<file path="src/rtl/prm_edge_chk_sched.sv">
// Sequences edge-table fetches into the combinational obstacle-checker bank and streams per-edge verdicts.
// Latency: per edge, fetch latency + CHK_LAT + 2 cycles (chk_mask sampled CHK_LAT+1 cycles after chk_code changes).
// Backpressure: res_vld holds index/mask stable until res_rdy; no new fetch issues until the result is taken.
// Optional: define PRM_EDGE_CHK_STATS_EN to add the saturating blocked_cnt output.
module prm_edge_chk_sched #(
    parameter int CODE_W  = 15,
    parameter int IDX_W   = 10,
    parameter int NUM_OBS = 8,
    parameter int CHK_LAT = 1
) (
    input  logic               clk,
    input  logic               rst_n,
    input  logic               start,
    input  logic               abort,
    input  logic [IDX_W-1:0]   base_idx,
    input  logic [IDX_W-1:0]   edge_cnt,
    output logic               busy,
    output logic               done,
    output logic               code_req,
    output logic [IDX_W-1:0]   code_addr,
    input  logic               code_vld,
    input  logic [CODE_W-1:0]  code_data,
    output logic [CODE_W-1:0]  chk_code,
    input  logic [NUM_OBS-1:0] chk_mask,
    output logic               res_vld,
    input  logic               res_rdy,
    output logic [IDX_W-1:0]   res_idx,
    output logic               res_blocked,
    output logic [NUM_OBS-1:0] res_obs
`ifdef PRM_EDGE_CHK_STATS_EN
    ,
    output logic [IDX_W:0]     blocked_cnt
`endif
);

    localparam logic [2:0] S_IDLE  = 3'd0;
    localparam logic [2:0] S_FETCH = 3'd1;
    localparam logic [2:0] S_CHECK = 3'd2;
    localparam logic [2:0] S_EMIT  = 3'd3;
    localparam logic [2:0] S_FIN   = 3'd4;

    logic [2:0]       state;
    logic [IDX_W-1:0] idx;
    logic [IDX_W-1:0] rem;
    logic [2:0]       wait_cnt;
    logic             start_acc;
    logic             res_xfer;

    assign busy        = (state != S_IDLE);
    assign done        = (state == S_FIN);
    assign code_req    = (state == S_FETCH);
    assign res_vld     = (state == S_EMIT);
    assign code_addr   = idx;
    assign res_blocked = |res_obs;

    // abort wins over start when both arrive in IDLE
    assign start_acc = (state == S_IDLE) && start && !abort;
    assign res_xfer  = res_vld && res_rdy;

    always_ff @(posedge clk) begin
        if (!rst_n) begin
            state    <= S_IDLE;
            idx      <= '0;
            rem      <= '0;
            wait_cnt <= '0;
            chk_code <= '0;
            res_idx  <= '0;
            res_obs  <= '0;
        end else if (abort && state != S_IDLE) begin
            state <= S_IDLE;
        end else begin
            case (state)
                S_IDLE: begin
                    if (start_acc) begin
                        if (edge_cnt == '0) begin
                            state <= S_FIN;
                        end else begin
                            idx   <= base_idx;
                            rem   <= edge_cnt;
                            state <= S_FETCH;
                        end
                    end
                end
                S_FETCH: begin
                    if (code_vld) begin
                        chk_code <= code_data;
                        wait_cnt <= 3'(CHK_LAT);
                        state    <= S_CHECK;
                    end
                end
                S_CHECK: begin
                    // counter runs CHK_LAT..0, so sampling lands CHK_LAT+1 edges after chk_code changed
                    if (wait_cnt == '0) begin
                        res_obs <= chk_mask;
                        res_idx <= idx;
                        state   <= S_EMIT;
                    end else begin
                        wait_cnt <= wait_cnt - 3'd1;
                    end
                end
                S_EMIT: begin
                    if (res_rdy) begin
                        idx <= idx + IDX_W'(1);
                        rem <= rem - IDX_W'(1);
                        if (rem == IDX_W'(1)) begin
                            state <= S_FIN;
                        end else begin
                            state <= S_FETCH;
                        end
                    end
                end
                S_FIN: begin
                    state <= S_IDLE;
                end
                default: begin
                    state <= S_IDLE;
                end
            endcase
        end
    end

`ifdef PRM_EDGE_CHK_STATS_EN
    always_ff @(posedge clk) begin
        if (!rst_n) begin
            blocked_cnt <= '0;
        end else if (start_acc) begin
            blocked_cnt <= '0;
        end else if (res_xfer && res_blocked && !(&blocked_cnt)) begin
            blocked_cnt <= blocked_cnt + (IDX_W + 1)'(1);
        end
    end
`else
    logic unused_xfer;
    assign unused_xfer = res_xfer;
`endif

endmodule

</file>
<file path="config.mk">
export PLATFORM = asap7
export DESIGN_NAME = prm_edge_chk_sched
export DESIGN_NICKNAME = d
export VERILOG_FILES = /design/src/rtl/prm_edge_chk_sched.sv
export SDC_FILE = /design/constraint.sdc
export NUM_CORES = 1
export LEC_CHECK = 0
export BUFFER_PORTS_ARGS = -buffer_cell BUFx2_ASAP7_75t_R
export CAP_MARGIN = 10
export CORE_MARGIN = 0.5
export CORE_UTILIZATION = 43
export CORNER = TC
export DETAILED_ROUTE_END_ITERATION = 10
export GPL_ROUTABILITY_DRIVEN = 0
export PLACE_DENSITY = 0.78
export SYNTH_ARGS = -nofsm -noshare
export SYNTH_HDL_FRONTEND = slang
export SYNTH_SLANG_ARGS = --single-unit
export TNS_END_PERCENT = 30
</file>
<file path="constraint.sdc">
# times in ps, capacitances in fF
create_clock -name clk -period 660 [get_ports clk]
set_input_delay 99 -clock clk [delete_from_list [all_inputs] [get_ports clk]]
set_output_delay 99 -clock clk [all_outputs]
set_load 2 [all_outputs]
</file>
<file path="asap7_excerpts/config.mk">
# Excerpt of asap7/config.mk
# A value set with ?= is a default, which the design's own settings replace.
export DONT_USE_CELLS          = *x1p*_ASAP7* *xp*_ASAP7*
export DONT_USE_CELLS          += SDF* ICG*
export PLACE_DENSITY ?= 0.60
export MIN_ROUTING_LAYER       ?= M2
export MIN_CLK_ROUTING_LAYER   ?= M4
export MAX_ROUTING_LAYER       ?= M7
</file>
<file path="asap7_excerpts/tech.lef">
# Excerpt of asap7/lef/asap7_tech_1x_201209.lef
LAYER M2
  TYPE ROUTING ;
  DIRECTION HORIZONTAL ;
  WIDTH 0.018 ;
  PITCH 0.045 0.036 ;
END M2
LAYER M3
  TYPE ROUTING ;
  DIRECTION VERTICAL ;
  PITCH 0.036 ;
  WIDTH 0.018 ;
END M3
LAYER M4
  TYPE ROUTING ;
  DIRECTION HORIZONTAL ;
  PITCH 0.048 ;
  WIDTH 0.024 ;
END M4
LAYER M5
  TYPE ROUTING ;
  DIRECTION VERTICAL ;
  PITCH 0.048 ;
  WIDTH 0.024 ;
END M5
LAYER M6
  TYPE ROUTING ;
  DIRECTION HORIZONTAL ;
  PITCH 0.064 ;
  WIDTH 0.032 ;
END M6
LAYER M7
  TYPE ROUTING ;
  DIRECTION VERTICAL ;
  PITCH 0.064 ;
  WIDTH 0.032 ;
  TYPE ROUTING ;
  DIRECTION VERTICAL ;
END M7
# Excerpt of asap7/lef/asap7sc7p5t_28_R_1x_220121a.lef
SITE asap7sc7p5t
  CLASS CORE ;
  SIZE 0.054 BY 0.270 ;
END asap7sc7p5t
</file>
<file path="asap7_excerpts/setRC.tcl">
# Excerpt of asap7/setRC.tcl
# kohm/um and fF/um, for estimates until the routed wires are extracted.
set_layer_rc -layer M2 -resistance 4.62311E-02 -capacitance 1.84542E-01
set_layer_rc -layer M3 -resistance 3.63251E-02 -capacitance 1.53955E-01
set_layer_rc -layer M4 -resistance 2.03083E-02 -capacitance 1.89434E-01
set_layer_rc -layer M5 -resistance 1.93005E-02 -capacitance 1.71593E-01
set_layer_rc -layer M6 -resistance 1.18619E-02 -capacitance 1.76146E-01
set_layer_rc -layer M7 -resistance 1.25311E-02 -capacitance 1.47030E-01
set_wire_rc -signal -resistance 3.23151E-02 -capacitance 1.73323E-01
set_wire_rc -clock -resistance 5.13971E-02 -capacitance 1.44549E-01
</file>
<file path="asap7_excerpts/cells.lib">
/* An excerpt, not the whole library; the values are those that the flow read. It holds, for a
   selection of cell families, the type with the most instances after synthesis of the first run. It
   also covers part of the worst setup path after layout of the first run. Some of that path's arcs
   have their delay table, with only the index points near the path's slews and loads. Units and
   nominal conditions, the same in each file, are given once. Everything else is left out. */
/* asap7/lib/NLDM/asap7sc7p5t_AO_RVT_TT_nldm_211120.lib.gz */
library (asap7sc7p5t_AO_RVT_TT_nldm_211120) {
  delay_model : table_lookup;
  capacitive_load_unit (1,ff);
  leakage_power_unit : "1pW";
  time_unit : "1ps";
  voltage_unit : "1V";
  nom_temperature : 25;
  nom_voltage : 0.7;
  operating_conditions (PVT_0P7V_25C) {
    process : 1;
    temperature : 25;
    voltage : 0.7;
  }
  cell (AO21x1_ASAP7_75t_R) {
    area : 0.08748;
    leakage_power () {
      value : 121.333;
    }
    pin (Y) {
      direction : output;
      function : "(A1 * A2) + (B)";
      max_capacitance : 46.08;
    }
    pin (A1) {
      direction : input;
      capacitance : 0.556025;
    }
    pin (A2) {
      direction : input;
      capacitance : 0.57002;
    }
    pin (B) {
      direction : input;
      capacitance : 0.570737;
    }
  }
}
/* asap7/lib/NLDM/asap7sc7p5t_INVBUF_RVT_TT_nldm_220122.lib.gz */
library (asap7sc7p5t_INVBUF_RVT_TT_nldm_211120) {
  lu_table_template (delay_template_7x7_x1) {
    variable_1 : input_net_transition;
    variable_2 : total_output_net_capacitance;
  }
  cell (BUFx2_ASAP7_75t_R) {
    area : 0.0729;
    pin (Y) {
      direction : output;
      function : "A";
      max_capacitance : 92.16;
      timing () {
        related_pin : "A";
        timing_sense : positive_unate;
        timing_type : combinational;
        cell_rise (delay_template_7x7_x1) {
          index_1 ("40, 80, 160");
          index_2 ("1.44, 2.88, 5.76");
          values ( \
            "27.6291, 31.04, 37.1229", \
            "34.9755, 38.488, 44.615", \
            "44.65, 48.4698, 54.6971" \
          );
        }
      }
    }
    pin (A) {
      direction : input;
      capacitance : 0.534279;
    }
  }
  cell (BUFx3_ASAP7_75t_R) {
    area : 0.08748;
    pin (Y) {
      direction : output;
      function : "A";
      max_capacitance : 92.16;
      timing () {
        related_pin : "A";
        timing_sense : positive_unate;
        timing_type : combinational;
        cell_fall (delay_template_7x7_x1) {
          index_1 ("10, 20");
          index_2 ("23.04, 46.08");
          values ( \
            "43.6936, 68.7655", \
            "47.1618, 72.2073" \
          );
        }
      }
    }
    pin (A) {
      direction : input;
      capacitance : 0.62959;
    }
  }
  cell (INVx1_ASAP7_75t_R) {
    area : 0.04374;
    leakage_power () {
      value : 51.1588;
    }
    pin (Y) {
      direction : output;
      function : "!A";
      max_capacitance : 46.08;
    }
    pin (A) {
      direction : input;
      capacitance : 0.619928;
    }
  }
  cell (INVx2_ASAP7_75t_R) {
    area : 0.05832;
    pin (Y) {
      direction : output;
      function : "!A";
      max_capacitance : 92.16;
      timing () {
        related_pin : "A";
        timing_sense : negative_unate;
        timing_type : combinational;
        cell_rise (delay_template_7x7_x1) {
          index_1 ("40, 80, 160");
          index_2 ("11.52, 23.04");
          values ( \
            "39.6002, 62.1793", \
            "53.869, 77.4781", \
            "74.0819, 105.708" \
          );
        }
      }
    }
    pin (A) {
      direction : input;
      capacitance : 1.19281;
    }
  }
  cell (INVx3_ASAP7_75t_R) {
    area : 0.0729;
    pin (Y) {
      direction : output;
      function : "!A";
      max_capacitance : 92.16;
      timing () {
        related_pin : "A";
        timing_sense : negative_unate;
        timing_type : combinational;
        cell_fall (delay_template_7x7_x1) {
          index_1 ("40, 80, 160");
          index_2 ("5.76, 11.52, 23.04");
          values ( \
            "19.9901, 28.1584, 40.9919", \
            "26.7309, 38.0251, 54.6368", \
            "35.4328, 51.2369, 74.2073" \
          );
        }
      }
    }
    pin (A) {
      direction : input;
      capacitance : 1.76686;
    }
  }
}
/* asap7/lib/NLDM/asap7sc7p5t_OA_RVT_TT_nldm_211120.lib.gz */
library (asap7sc7p5t_OA_RVT_TT_nldm_211120) {
  cell (OA211x2_ASAP7_75t_R) {
    area : 0.11664;
    leakage_power () {
      value : 158.446;
    }
    pin (Y) {
      direction : output;
      function : "(A1 * B * C) + (A2 * B * C)";
      max_capacitance : 92.16;
    }
    pin (A1) {
      direction : input;
      capacitance : 0.488092;
    }
    pin (A2) {
      direction : input;
      capacitance : 0.516908;
    }
    pin (B) {
      direction : input;
      capacitance : 0.393812;
    }
    pin (C) {
      direction : input;
      capacitance : 0.404454;
    }
  }
}
/* asap7/lib/NLDM/asap7sc7p5t_SEQ_RVT_TT_nldm_220123.lib */
library (asap7sc7p5t_SEQ_RVT_TT_nldm_220123) {
  lu_table_template (delay_template_7x7) {
    variable_1 : input_net_transition;
    variable_2 : total_output_net_capacitance;
  }
  cell (DFFHQNx1_ASAP7_75t_R) {
    area : 0.2916;
    leakage_power () {
      value : 229.737;
    }
    pin (QN) {
      direction : output;
      function : "IQN";
      max_capacitance : 46.08;
      timing () {
        related_pin : "CLK";
        timing_sense : non_unate;
        timing_type : rising_edge;
        cell_rise (delay_template_7x7) {
          index_1 ("20, 40");
          index_2 ("2.88, 5.76, 11.52, 23.04");
          values ( \
            "64.6866, 77.9935, 101.628, 147.28", \
            "70.0953, 83.3979, 107.046, 152.682" \
          );
        }
      }
    }
    pin (CLK) {
      direction : input;
      capacitance : 0.474736;
    }
    pin (D) {
      direction : input;
      capacitance : 0.558822;
    }
    ff (IQN,IQNN) {
      clocked_on : "CLK";
      next_state : "!D";
    }
  }
}
/* asap7/lib/NLDM/asap7sc7p5t_SIMPLE_RVT_TT_nldm_211120.lib.gz */
library (asap7sc7p5t_SIMPLE_RVT_TT_nldm_211120) {
  lu_table_template (delay_template_7x7_x1) {
    variable_1 : input_net_transition;
    variable_2 : total_output_net_capacitance;
  }
  cell (NAND2x1_ASAP7_75t_R) {
    area : 0.08748;
    leakage_power () {
      value : 91.2355;
    }
    pin (Y) {
      direction : output;
      function : "(!A) + (!B)";
      max_capacitance : 46.08;
    }
    pin (A) {
      direction : input;
      capacitance : 0.990183;
    }
    pin (B) {
      direction : input;
      capacitance : 0.990331;
    }
  }
  cell (OR3x1_ASAP7_75t_R) {
    area : 0.08748;
    pin (Y) {
      direction : output;
      function : "(A) + (B) + (C)";
      max_capacitance : 46.08;
      timing () {
        related_pin : "C";
        timing_sense : positive_unate;
        timing_type : combinational;
        cell_fall (delay_template_7x7_x1) {
          index_1 ("20, 40");
          index_2 ("0.72, 1.44");
          values ( \
            "31.1625, 34.7543", \
            "34.8504, 38.4776" \
          );
        }
      }
    }
    pin (A) {
      direction : input;
      capacitance : 0.591509;
    }
    pin (B) {
      direction : input;
      capacitance : 0.553062;
    }
    pin (C) {
      direction : input;
      capacitance : 0.553348;
    }
  }
}
</file>
Word-level counts from Yosys, hierarchy flattened
Index checks and enable logic that the tools add are counted. W data, S select, Z words.

Register bits: 59.

Equal/unequal tests: 11. Bitwise operators: 2. Mux-type cells: 18. Reductions and logical operators: 17. $add $sub $neg: 3.

Operators by type and width (number): $mux W10 (6); $pmux W10 S2 (2); $mux W3 (8); $pmux W3 S4 (1); $add A10 B1 Y10 const B (1); $eq A10 B1 Y1 const B (1); $logic_not A10 Y1 (1); $sub A10 B1 Y10 const B (1); $ne A2 B2 Y1 const B (4); $reduce_and A4 Y1 (2); $reduce_or A8 Y1 (1); $eq A3 B2 Y1 const B (2); $logic_not A3 Y1 (2); $pmux W3 S2 (1); $reduce_and A3 Y1 (2); $reduce_and A5 Y1 (1); $ne A2 B1 Y1 const B (2); $reduce_bool A2 Y1 (2); $eq A3 B1 Y1 const B (1); $eq A3 B3 Y1 const B (1); $logic_and A1 B1 Y1 (3); $reduce_bool A3 Y1 (1); $sub A3 B1 Y3 const B (1); $not A1 Y1 (2); 2 further kinds (2).

Depth between registers and ports, before layout
Gate-level depths: netlist of the first run.

Word-level depth: 5. Gate-level depth with buffers: 8. Depth with buffers taken out: 6.

Least setup slack after synthesis of the first run
Ideal clock, no wire load.

Path kind: in2reg. Start point: in edge_cnt[5]. End point: reg idx[2], in the netlist code_addr[2]. Path buffers: 1. Data required time: 642.0 ps. Stages on the path: 6. Data arrival time: 303.8 ps. Library setup time: 18.0 ps. Slack: 338.3 ps. Cell sequence: OR4x1 -> OA31x2 -> OA221x2 -> BUFx2 -> AOI21x1 -> OA21x2.

Word-level cells in the longest chain between the ends: 3.

RTL lines: start, declared (RTL line 16) `input logic [IDX_W-1:0] edge_cnt,`; $logic_not A10 Y1 (RTL line 75) `if (edge_cnt == '0) begin`; $ne A2 B2 Y1 (no line); $reduce_and A5 Y1 (no line); end signal, assigned (RTL line 78) `idx <= base_idx;`; end signal, assigned (RTL line 103) `idx <= idx + IDX_W'(1);`; end, declared (RTL line 43) `logic [IDX_W-1:0] idx;`.

No other way between the ends. A chain may end at the register's enable or synchronous reset.

Worst setup path after layout of the first run
Start point: reg state[2]. End point: out res_vld.

Word-level cells in the longest chain between the ends: 1.

RTL lines: start, declared (RTL line 42) `logic [2:0] state;`; start signal, assigned (RTL line 62) `state <= S_IDLE;`; start signal, assigned (RTL line 70) `state <= S_IDLE;`; start signal, assigned (RTL line 76) `state <= S_FIN;`; $eq A3 B2 Y1 (RTL line 52) `assign res_vld = (state == S_EMIT);`; end, declared (RTL line 25) `output logic res_vld,`.

No other way between the ends.

The excerpt's cells in the synthesized netlist of the first run
Instances and area: INVx1 (number 65, area of all instances 2.843 µm²); DFFHQNx1 (number 59, area of all instances 17.204 µm²); OA211x2 (number 42, area of all instances 4.899 µm²); NAND2x1 (number 34, area of all instances 2.974 µm²); AO21x1 (number 26, area of all instances 2.274 µm²); BUFx2 (number 17, area of all instances 1.239 µm²); OR3x1 (number 10, area of all instances 0.875 µm²); BUFx3 (number 1, area of all instances 0.087 µm²); INVx3 (number 1, area of all instances 0.073 µm²); INVx2 (number 1, area of all instances 0.058 µm²); other types (22) (number 118, area of all instances 12.962 µm²); total (number 374, area of all instances 45.490 µm²).

Worst setup path after layout of the first run, arc by arc
With extracted wires. A load is pins plus wire; the timer also models wire resistance, so a delay can differ from the table's value at that load.

Path kind: reg2out. Clock arrival at the launching flip-flop: 60.1 ps.

Arc by arc: DFFHQNx1 (arc CLK->QN, transitions rise->rise, input wire delay 0.0 ps, input transition 29.0 ps, fanout 8, output load 7.68 fF, cell delay 88.0 ps, arrival at the output 148.1 ps); INVx3 (arc A->Y, transitions rise->fall, input wire delay 0.5 ps, input transition 79.5 ps, fanout 9, output load 6.95 fF, cell delay 28.7 ps, arrival at the output 177.3 ps); OR3x1 (arc C->Y, transitions fall->fall, input wire delay 0.6 ps, input transition 34.6 ps, fanout 1, output load 0.66 fF, cell delay 33.6 ps, arrival at the output 211.4 ps); BUFx3 (arc A->Y, transitions fall->fall, input wire delay 0.0 ps, input transition 12.6 ps, fanout 30, output load 23.69 fF, cell delay 39.5 ps, arrival at the output 250.9 ps); INVx2 (arc A->Y, transitions fall->rise, input wire delay 10.7 ps, input transition 72.0 ps, fanout 24, output load 19.26 fF, cell delay 65.5 ps, arrival at the output 327.2 ps); BUFx2 (arc A->Y, transitions rise->rise, input wire delay 0.4 ps, input transition 99.2 ps, fanout 1, output load 2.20 fF, cell delay 39.1 ps, arrival at the output 366.7 ps).

Data arrival time: 366.9 ps. Data required time: 561.0 ps. Slack: 194.1 ps.

==> run metrics, run 1 <==
number of buffers added for setup after CTS 0; Ports 97; library cell occupying the most area in the post-synthesis netlist DFFHQNx1; global route total overflow 0; clock period minus worst slack 466 ps; clock transition at the register clock pins on the worst setup and hold paths after CTS 30 ps; number of failing setup endpoints in the final timing report 0; clock latency reported for the late side of the worst-skew pair 61 ps; Net Count, Synth 423; drt via density 6.74; count of endpoints failing hold in the final timing report 0; count of inserted antenna diode cells 0; areal power density over the cells 6690 nW/um^2; setup repair after global routing missed its margin false; DRC violations left 0; register area share after synthesis 37.8%; CTS root buf BUFx2; crit share post-route 70.6%; number of cells on the worst reg-to-reg path 7; maximum operating frequency 2150 MHz; flop and latch count out of synthesis 59; TritonCTS clock tree built; peak per-stage delay on the critical path 88 ps; number of routed nets with antenna violations 0; chain of cells forming the critical path INVx3 -> OR3x1 -> BUFx3 -> INVx2 -> BUFx2; register-to-register setup slack 199 ps; Hold-fix buffers, CTS 0; Critical Path End Type output port; required time at the worst-slack endpoint 561 ps; post-route clock skew 5.24 ps; total track usage 9.00%; most common library cell in the layout ignoring fill and taps BUFx2; power consumption 0.362 mW; slew of the pin with the lowest slew margin 241 ps; post-synthesis area per instance 0.122 sq um; total length of routed wires 909 um; Critical path buffers and inverters 4; HPWL after detailed placement 668 um; width of the chip 11.3 um; WHS 65.7 ps; post-DR wirelength/cell 1.69 um; largest net degree at the start of global routing 62; global-route wire length before repair 1480 um; Static Leakage 49.7 nW; Arrival @ worst endpoint 367 ps; cell class contributing the biggest share of worst-path delay buffers and inverters; number of resized instances in the post-cts repair step 0; number of buffers created by CTS 9; number of global-route vias before repair 3463; area share of the leading cell type in the synthesized netlist 37.8%; post-synthesis cell type count 32; startpoint kind of the worst setup timing path register; total number of nets in the final design 508; worst hold path type in2reg; Placeable Area 102 sq um; Setup Total Neg Slack 0 ps; launching instance or port of the critical path state[2]; Die Outline Area 127 sq um; effective utilization at floorplan 44.6%; area of the mapped netlist 45.5 sq um; H-tree Lvls 3; pins over their slew limit 0; # clock sinks 59; count of yosys warnings during synthesis 1; result of the run complete, no violations; via count 3619; cell row count 37; number of buffer cells added on primary ports 96; end point of the critical path res_vld; largest fanout on the critical path 30; Area Growth Syn to Fin 18.9%; CP Depth 5; cell with the largest stage delay on the worst path DFFHQNx1; worst supply voltage drop on vdd 0.00186 V; start-to-end type of the worst setup path reg2out; Crit Reg-Reg Endpoint code_addr[9]; count of mapped cells out of synthesis 374; Slew HR 24.7%; most frequent cells in the layout BUFx2 (107), INVx1 (65), DFFHQNx1 (59); maximum count of clock buffers along a single path 2; drt pass-1 iters 2; drt first-iter violations 174; height of the chip 11.3 um; # Max-Cap Violations 0; share of final-layout standard cells stronger than drive strength 1 44.1%; R2R Path Start state[2]; biggest area contributors in the synthesized netlist DFFHQNx1 (38%), OA211x2 (11%), NAND2x1 (6.5%), INVx1 (6.3%), AO21x1 (5.0%)
## stage by stage
step	utilization (%)	cell area [sq um]	instances	setup WS, ps
2_1_floorplan	-	45.5	374	338
6_report	53.0	54.1	537	194
3_3_place_gp	51.8	52.8	522	222
3_5_place_dp	51.8	52.8	522	214
4_1_cts	53.0	54.1	537	201
5_1_grt	53.0	54.1	537	182
## worst register-to-register path, stage by stage (launching register included)
cell      delay, ps
DFFHQNx1         85
INVx3            32
OR3x1            23
BUFx3            43
INVx2            72
OA221x2          98
OA211x2          71
OA221x2          38
## cell type report
cell class                 count  area [sq um]
clock buffer                  14          1.24
clock inverter                 1        0.0729
fill                         544          47.9
inverter                      67          2.97
multi-input combinational    225          23.3
sequential                    59          17.2
tap                           74          2.16
timing repair buffer          97          7.09
## layer usage
layer	global-route usage [%]	wire length [um]	vias up
M6	0	0	0
M3	17.9	438	247
M4	2.46	93	56
M5	3.41	37	0
M1	-	-	1465
M7	0	0	-
M2	20.1	339	1851
## where the power goes
part	switching, mW	total (mW)	internal, mW
registers	0.0173	0.153	0.136
logic	0.0741	0.143	0.0691
clock network	0.0368	0.0658	0.0289
## synthesized netlist by cell type (all sizes together)
cell type / n
AND3: 13
AO33: 1
AOI221: 2
OA31: 1
OR4: 5
AOI211: 1
DFFHQN: 59
NOR2: 5
AO21: 26
INV: 67
NAND2: 34
OA211: 42
BUF: 23
OR2: 15
OAI21: 11
AND2: 9
NOR3: 1
AO22: 2
OR5: 2
OR3: 10
AO32: 8
OA21: 17
OA221: 3
AND4: 9
AND5: 3
AOI21: 5
## registers in the layout (all words and copies together) (netlist names)
register   cells
chk_code      15
code_addr     10
rem           10
res_idx       10
res_obs        8
state          3
wait_cnt       3
## cells by family (layout without fill, tap and decap cells)
family,count (synthesis),after routing,synth area share [%]
AOI/OAI and AO/OA,119,119,29.9
and+or+nand+nor,106,106,21.4
buffers and inverters,90,179,10.9
DFF,59,59,37.8
## how the worst min path moves through the flow
stage / endpoint / cells past startpoint / slack (ps) / startpoint
after global placement: rem[3] / 1 / 70 / rem[3]
after detailed placement: rem[3] / 1 / 70 / rem[3]
after CTS: chk_code[3] / 2 / 62 / code_data[3]
final: chk_code[3] / 2 / 66 / code_data[3]
after floorplan: rem[3] / 1 / 66 / rem[3]
after global routing: chk_code[3] / 2 / 58 / code_data[3]
Power figures use the tool's default switching activity.
==> inputs of run 2 (changes only) <==
Settings changed: ABC_AREA set to 1, PLACE_DENSITY 0.78 to 0.8.
Clock period 660 ps to 410 ps, I/O delays scaled along.
==> run 2 against run 1 <==
  * Power grew 140%
  * First-iteration DRC count shrank 61%
  * Register-to-register slack worse by 120 ps
  * Clock power is 91% higher
  * Clock skew decreased by 0.73 ps
  * Largest power group is now combinational logic
  * Highest routed layer unchanged
==> run metrics, run 2 <==
result of the run complete, no violations (unchanged); total track usage 8.41% (was 9.00%); M3 WL 443 um (was 438 um); share of flip-flops with an asynchronous set or reset 0% (unchanged); number of buffers created by CTS 9 (unchanged); count of fill cells added during filler insertion 595 (was 544); Critical path buffers and inverters 2 (was 4); TritonCTS clock tree built (unchanged); CTS root buf BUFx4 (was BUFx2); area taken by flip-flops and latches 17.2 sq um (unchanged); largest net degree at the start of global routing 39 (was 62); width of the chip 11.8 um (was 11.3 um); flip-flop cell with the highest count after synthesis DFFHQNx1 (unchanged); post-route clock skew 4.50 ps (was 5.24 ps); drt via density 6.36 (was 6.74); DRC violations left 0 (unchanged); synthesized-area fraction occupied by and/or/nand/nor cells 25.4% (was 21.4%); largest family of logic cells by synthesized area compound AO/OA/AOI/OAI gates (unchanged); height of the chip 11.8 um (was 11.3 um); xor-xnor portion of the synthesized cell area 2.54% (was 0%); count of yosys warnings during synthesis 1 (unchanged); Placeable Area 117 sq um (was 102 sq um); most numerous cell types in the synthesized netlist DFFHQNx1 (59), INVx1 (59), OA21x2 (46) (was INVx1 (65), DFFHQNx1 (59), OA211x2 (42)); post-DR wirelength/cell 1.60 um (was 1.69 um); Largest register FFs 15 (unchanged); maximum count of clock buffers along a single path 2 (unchanged); combined area of the multi-input logic cells 27.6 sq um (was 23.3 sq um); count of endpoints failing hold in the final timing report 0 (unchanged); Top reg by flops chk_code (unchanged); Net Count, Synth 464 (was 423); register-to-register setup slack 79 ps (was 199 ps); number of routed nets with antenna violations 0 (unchanged); library cell occupying the most area in the post-synthesis netlist DFFHQNx1 (unchanged); global route total overflow 0 (unchanged); Slew HR 38.9% (was 24.7%); drt first-iter violations 68 (was 174); Setup Total Neg Slack 0 ps (unchanged); crit share post-route 86.2%; worst supply voltage drop on vdd 0.00622 V (was 0.00186 V); routed length on M4 106 um (was 93 um); Ports 97 (unchanged); H-tree Lvls 3 (unchanged); count of inserted antenna diode cells 0 (unchanged); Area Growth Syn to Fin 18.1% (was 18.9%); Arrival @ worst endpoint 292 ps (was 367 ps); HPWL after detailed placement 718 um (was 668 um); startpoint kind of the worst setup timing path register (unchanged); adder-cell share of the synthesized area 0% (unchanged); most frequent cells in the layout BUFx2 (97), INVx1 (59), DFFHQNx1 (59) (was BUFx2 (107), INVx1 (65), DFFHQNx1 (59)); number of buffer cells added on primary ports 96 (unchanged); compound-cell area share of the yosys netlist 26.7% (was 29.9%); number of buffers added for setup after CTS 0 (unchanged); most common library cell in the layout ignoring fill and taps BUFx2 (unchanged); Static Leakage 53.7 nW (was 49.7 nW); Critical Path End Type output port (unchanged); cell row count 40 (was 37); chain of cells forming the critical path NOR2x2 -> NAND2x2 -> INVx2 -> BUFx2 (was INVx3 -> OR3x1 -> BUFx3 -> INVx2 -> BUFx2); clock transition at the register clock pins on the worst setup and hold paths after CTS 21 ps (was 30 ps); total length of routed wires 943 um (was 909 um); area of the mapped netlist 50.5 sq um (was 45.5 sq um); flop and latch count out of synthesis 59 (unchanged); effective utilization at floorplan 43.3% (was 44.6%); setup repair after global routing missed its margin false (unchanged); global-route wire length before repair 1550 um (was 1480 um); final setup margin 56.6 ps (was 194 ps); clock period minus worst slack 353 ps; Die Outline Area 140 sq um (was 127 sq um); # clock sinks 59 (unchanged); total number of nets in the final design 555 (was 508); share of final-layout standard cells stronger than drive strength 1 45.0% (was 44.1%); post-synthesis cell type count 32 (unchanged); start-to-end type of the worst setup path reg2out (unchanged); area share of the leading cell type in the synthesized netlist 34.0% (was 37.8%); worst hold path type in2reg (unchanged); largest fanout on the critical path 19 (was 30); clock latency reported for the late side of the worst-skew pair 60 ps (was 61 ps); DRT M2 WL 368 um (was 339 um); count of mapped cells out of synthesis 415 (was 374); post-synthesis area per instance 0.122 sq um (about the same); number of global-route vias before repair 3608 (was 3463); maximum operating frequency 2830 MHz; required time at the worst-slack endpoint 349 ps (was 561 ps); register area share after synthesis 34.0% (was 37.8%); drt pass-1 iters 3 (was 2); peak per-stage delay on the critical path 77 ps (was 88 ps); cell class contributing the biggest share of worst-path delay buffers and inverters (unchanged); number of failing setup endpoints in the final timing report 0 (unchanged); areal power density over the cells 14600 nW/um^2 (was 6690 nW/um^2); number of resized instances in the post-cts repair step 0 (unchanged); biggest area contributors in the synthesized netlist DFFHQNx1 (34%), OA21x2 (9.3%), NOR2x1 (6.1%), INVx1 (5.1%), NAND2x1 (4.7%) (was DFFHQNx1 (38%), OA211x2 (11%), NAND2x1 (6.5%), INVx1 (6.3%), AO21x1 (5.0%)); via count 3744 (was 3619); # Max-Cap Violations 0 (unchanged); Hold-fix buffers, CTS 0 (unchanged); cell with the largest stage delay on the worst path DFFHQNx1 (unchanged); slew of the pin with the lowest slew margin 195 ps (was 241 ps); Setup Slack @ Placement 72.7 ps (was 214 ps); pins over their slew limit 0 (unchanged)
## run 2: routing by layer
layer  vias to the layer above  global-route usage (%)  part of all wire, %
M1                        1542                       -                    -
M2                        1921                    19.5                   39
M3                         231                    16.8                   47
M4                          50                    2.79                   11
M5                           0                    1.95                  2.5
M6                           0                       0                    0
M7                           -                       0                    0
## run 2: per-stage QoR
stage / hold slack (ps) / total power [mW] / util, % / area [sq um] / std cells
after floorplan: 56.9 / 0.689 / - / 50.5 / 415
after global placement: 59.9 / 0.745 / 49.8 / 58.1 / 575
after CTS: 37.6 / 0.873 / 51.2 / 59.7 / 589
after detailed placement: 60.2 / 0.751 / 49.8 / 58.1 / 575
final: 39.2 / 0.869 / 51.2 / 59.7 / 589
after global routing: 35.9 / 0.901 / 51.2 / 59.7 / 589
## run 2: worst paths after layout
check | startpoint | end | depth (start not counted)
worst min register to register | rem[0] | rem[0] | 1
worst max register to register | state[1] | code_addr[2] | 8
worst max-delay path | state[1] | res_vld | 4
worst min-delay path | chk_mask[6] | res_obs[6] | 3
## run 2: cells by family after synthesis
kind of cell | after synthesis
AO/OA/AOI/OAI | 124
XOR/XNOR | 8
buffers and inverters | 93
flip-flops | 59
AND/OR/NAND/NOR | 131
## run 2: where the power goes
part	switching, mW	internal (mW)	leakage [nW]
clock network	0.0589	0.0674	1.97
registers	0.0418	0.255	13.1
logic	0.257	0.189	38.7
total	0.357	0.512	53.7
## run 2: worst reg2reg max path, stage by stage, from the launching register on
cell      delay (ps)
DFFHQNx1          76
NAND2x2           35
OAI21x1           26
NAND3x1           35
INVx2             18
NAND2x2           42
BUFx6f            46
NOR2x1            19
AOI211x1          15
## run 2: layout make-up
class / instances / share of cell area [%]
Multi-Input combinational cell: 263 / 46.3
Sequential cell: 59 / 28.8
Timing Repair Buffer: 99 / 12.3
Inverter: 74 / 6.06
Tap cell: 80 / 3.91
Clock buffer: 13 / 2.54
Clock inverter: 1 / 0.122
==> inputs of run 3 (changes only) <==
Settings changed: BUFFER_PORTS_ARGS -buffer_cell BUFx2_ASAP7_75t_R to -buffer_cell BUFx4_ASAP7_75t_R.
==> run 3 against run 2 <==
  * Clock skew decreased by 0.48 ps
  * Fmax rose by 0.38%
  * Register-to-register slack gained 7 ps
  * Worst hold slack improved by 5.4 ps
  * Sequential power barely moved
  * Sequential share of layout area fell by 1.4 points
  * Clock power is 5% higher
  * Setup slack improved by 1.4 ps
  * Critical path depth unchanged
  * Combinational power rose by 5.6%
  * Count of clock-buffer cells in the layout grew 3
  * Highest routed layer unchanged
==> run metrics, run 3 (synthesis gave the netlist of run 2 again) <==
peak per-stage delay on the critical path 77 ps (about the same); pins over their slew limit 0 (unchanged); Placeable Area 117 sq um (unchanged); total track usage 8.51% (was 8.41%); switching power total 0.358 mW (was 0.357 mW); part of the total power dissipated in sequential elements 33.0% (was 34.2%); Hold-fix buffers, CTS 0 (unchanged); areal power density over the cells 14400 nW/um^2 (was 14600 nW/um^2); global route total overflow 0 (unchanged); TritonCTS clock tree built (unchanged); Static Leakage 60.5 nW (was 53.7 nW); Largest register FFs 15 (unchanged); worst supply voltage drop on vdd 0.00530 V (was 0.00622 V); H-tree Lvls 3 (unchanged); drt pass-1 iters 2 (was 3); Area Growth Syn to Fin 24.1% (was 18.1%); largest net degree at the start of global routing 40 (was 39); HPWL after detailed placement 715 um (was 718 um); Crit Reg-Reg Endpoint code_addr[7] (was code_addr[2]); result of the run complete, no violations (unchanged); cell row count 40 (unchanged); number of buffers added for setup after CTS 0 (unchanged); clock latency reported for the late side of the worst-skew pair 61 ps (was 60 ps); WHS 44.7 ps (was 39.2 ps); Arrival @ worst endpoint 291 ps (was 292 ps); R2R Path Start state[0] (was state[1]); slew of the pin with the lowest slew margin 109 ps (was 195 ps); maximum operating frequency 2840 MHz (was 2830 MHz); effective utilization at floorplan 43.3% (unchanged); setup repair after global routing missed its margin false (unchanged); width of the chip 11.8 um (unchanged); drt via density 6.32 (was 6.36); crit share post-route 85.9% (was 86.2%); most frequent cells in the layout BUFx4 (105), INVx1 (59), DFFHQNx1 (59) (was BUFx2 (97), INVx1 (59), DFFHQNx1 (59)); share of final-layout standard cells stronger than drive strength 1 45.3% (was 45.0%); register-to-register setup slack 86 ps (was 79 ps); via count 3740 (was 3744); start-to-end type of the worst setup path reg2out (unchanged); CTS root buf BUFx4 (unchanged); post-DR wirelength/cell 1.58 um (was 1.60 um); Die Outline Area 140 sq um (unchanged); height of the chip 11.8 um (unchanged); startpoint kind of the worst setup timing path register (unchanged); number of buffer cells added on primary ports 96 (unchanged); largest fanout on the critical path 19 (unchanged); number of resized instances in the post-cts repair step 0 (unchanged); dpl cells 576 (was 575); power consumption 0.901 mW (was 0.869 mW); Ports 97 (unchanged); number of cells on the worst reg-to-reg path 9 (was 8); hold path startpoint chk_mask[6] (unchanged); DRC violations left 0 (unchanged); total length of routed wires 936 um (was 943 um); clock period minus worst slack 352 ps (was 353 ps); most common library cell in the layout ignoring fill and taps BUFx4 (was BUFx2); global-route wire length before repair 1550 um (about the same); number of global-route vias before repair 3566 (was 3608); maximum count of clock buffers along a single path 2 (unchanged); drt first-iter violations 52 (was 68); # Max-Cap Violations 0 (unchanged); worst hold path type in2reg (unchanged); Power Internal 0.542 mW (was 0.512 mW); count of inserted antenna diode cells 0 (unchanged); worst hold stages 3 (unchanged); combinational power share 52.3% (was 51.3%); Setup Total Neg Slack 0 ps (unchanged); Finished Layout Cells 592 (was 589); Slew HR 66.0% (was 38.9%); cell with the largest stage delay on the worst path DFFHQNx1 (unchanged); worst hold path endpoint res_obs[6] (unchanged); required time at the worst-slack endpoint 349 ps (about the same); number of buffers created by CTS 9 (unchanged); clock transition at the register clock pins on the worst setup and hold paths after CTS 20 ps (was 21 ps); Critical path buffers and inverters 2 (unchanged); number of failing setup endpoints in the final timing report 0 (unchanged); chain of cells forming the critical path NOR2x2 -> NAND2x2 -> INVx2 -> BUFx4 (was NOR2x2 -> NAND2x2 -> INVx2 -> BUFx2); share of power burned in the clock network 14.7% (was 14.5%); count of endpoints failing hold in the final timing report 0 (unchanged); # clock sinks 59 (unchanged); final cell utilization of the core 53.8% (was 51.2%); Critical Path End Type output port (unchanged); Sw Share 39.8% (was 41.1%); post-route clock skew 4.02 ps (was 4.50 ps); cell class contributing the biggest share of worst-path delay buffers and inverters (unchanged); total number of nets in the final design 556 (was 555); number of routed nets with antenna violations 0 (unchanged); Top reg by flops chk_code (unchanged)
## run 3: cell types whose count changed in the layout (fill, tap and decap cells not counted)
cell	before	now
BUFx2	97	2
BUFx4	9	105
BUFx4f	1	4
BUFx3	2	3
INVx3	4	3
BUFx10	2	1
## run 3: power by group through the flow
stage	sequential, mW	clock (mW)	combinational (mW)
floorplan	0.300	0	0.389
global placement	0.304	0	0.468
detailed placement	0.305	0	0.473
CTS	0.297	0.134	0.474
global route	0.300	0.140	0.496
finish	0.297	0.132	0.471
## run 3: per-stage QoR
stage                     cell area (sq um)  worst slack [ps]
after detailed placement               61.0              85.0
after floorplan                        50.5               136
final                                  62.7              58.0
after CTS                              62.7              57.3
after global routing                   62.7              45.4
after global placement                 61.0              88.2
## run 3: worst max-delay path by stage
stage | from | endpoint | slack, ps | cells after the start
final | state[1] | res_vld | 58 | 4
after global placement | abort | code_addr[0] | 88 | 10
after CTS | state[1] | res_vld | 57 | 4
after floorplan | state[1] | res_obs[7] | 136 | 9
after detailed placement | abort | code_addr[7] | 85 | 10
after global routing | state[1] | res_vld | 45 | 4
## run 3: worst reg2reg max path, stage delays in order (launching register included)
cell      delay [ps]
DFFHQNx1          83
INVx3             27
NOR2x2            23
NAND2x2           15
NAND3x1           23
INVx2             18
NAND2x2           43
BUFx6f            43
AOI211x1          21
NOR2x1            15
## run 3: cell type report
type	count	area [sq um]
clock buffers	16	1.74
repair buffers	100	10.2
well taps	80	2.33
inverters	74	3.62
fillers	623	53.9
multi-input cells	263	27.6
flip-flops and latches	59	17.2
## run 3: routing by layer
layer  wire, um  up-vias  track usage, %  share of wire [%]
M1            -     1546               -                  -
M2          367     1922            19.6                 39
M3          436      222            16.4                 47
M4          105       50            3.06                 11
M5           27        0            2.70                2.9
M6            0        0               0                  0
M7            0        -               0                  0
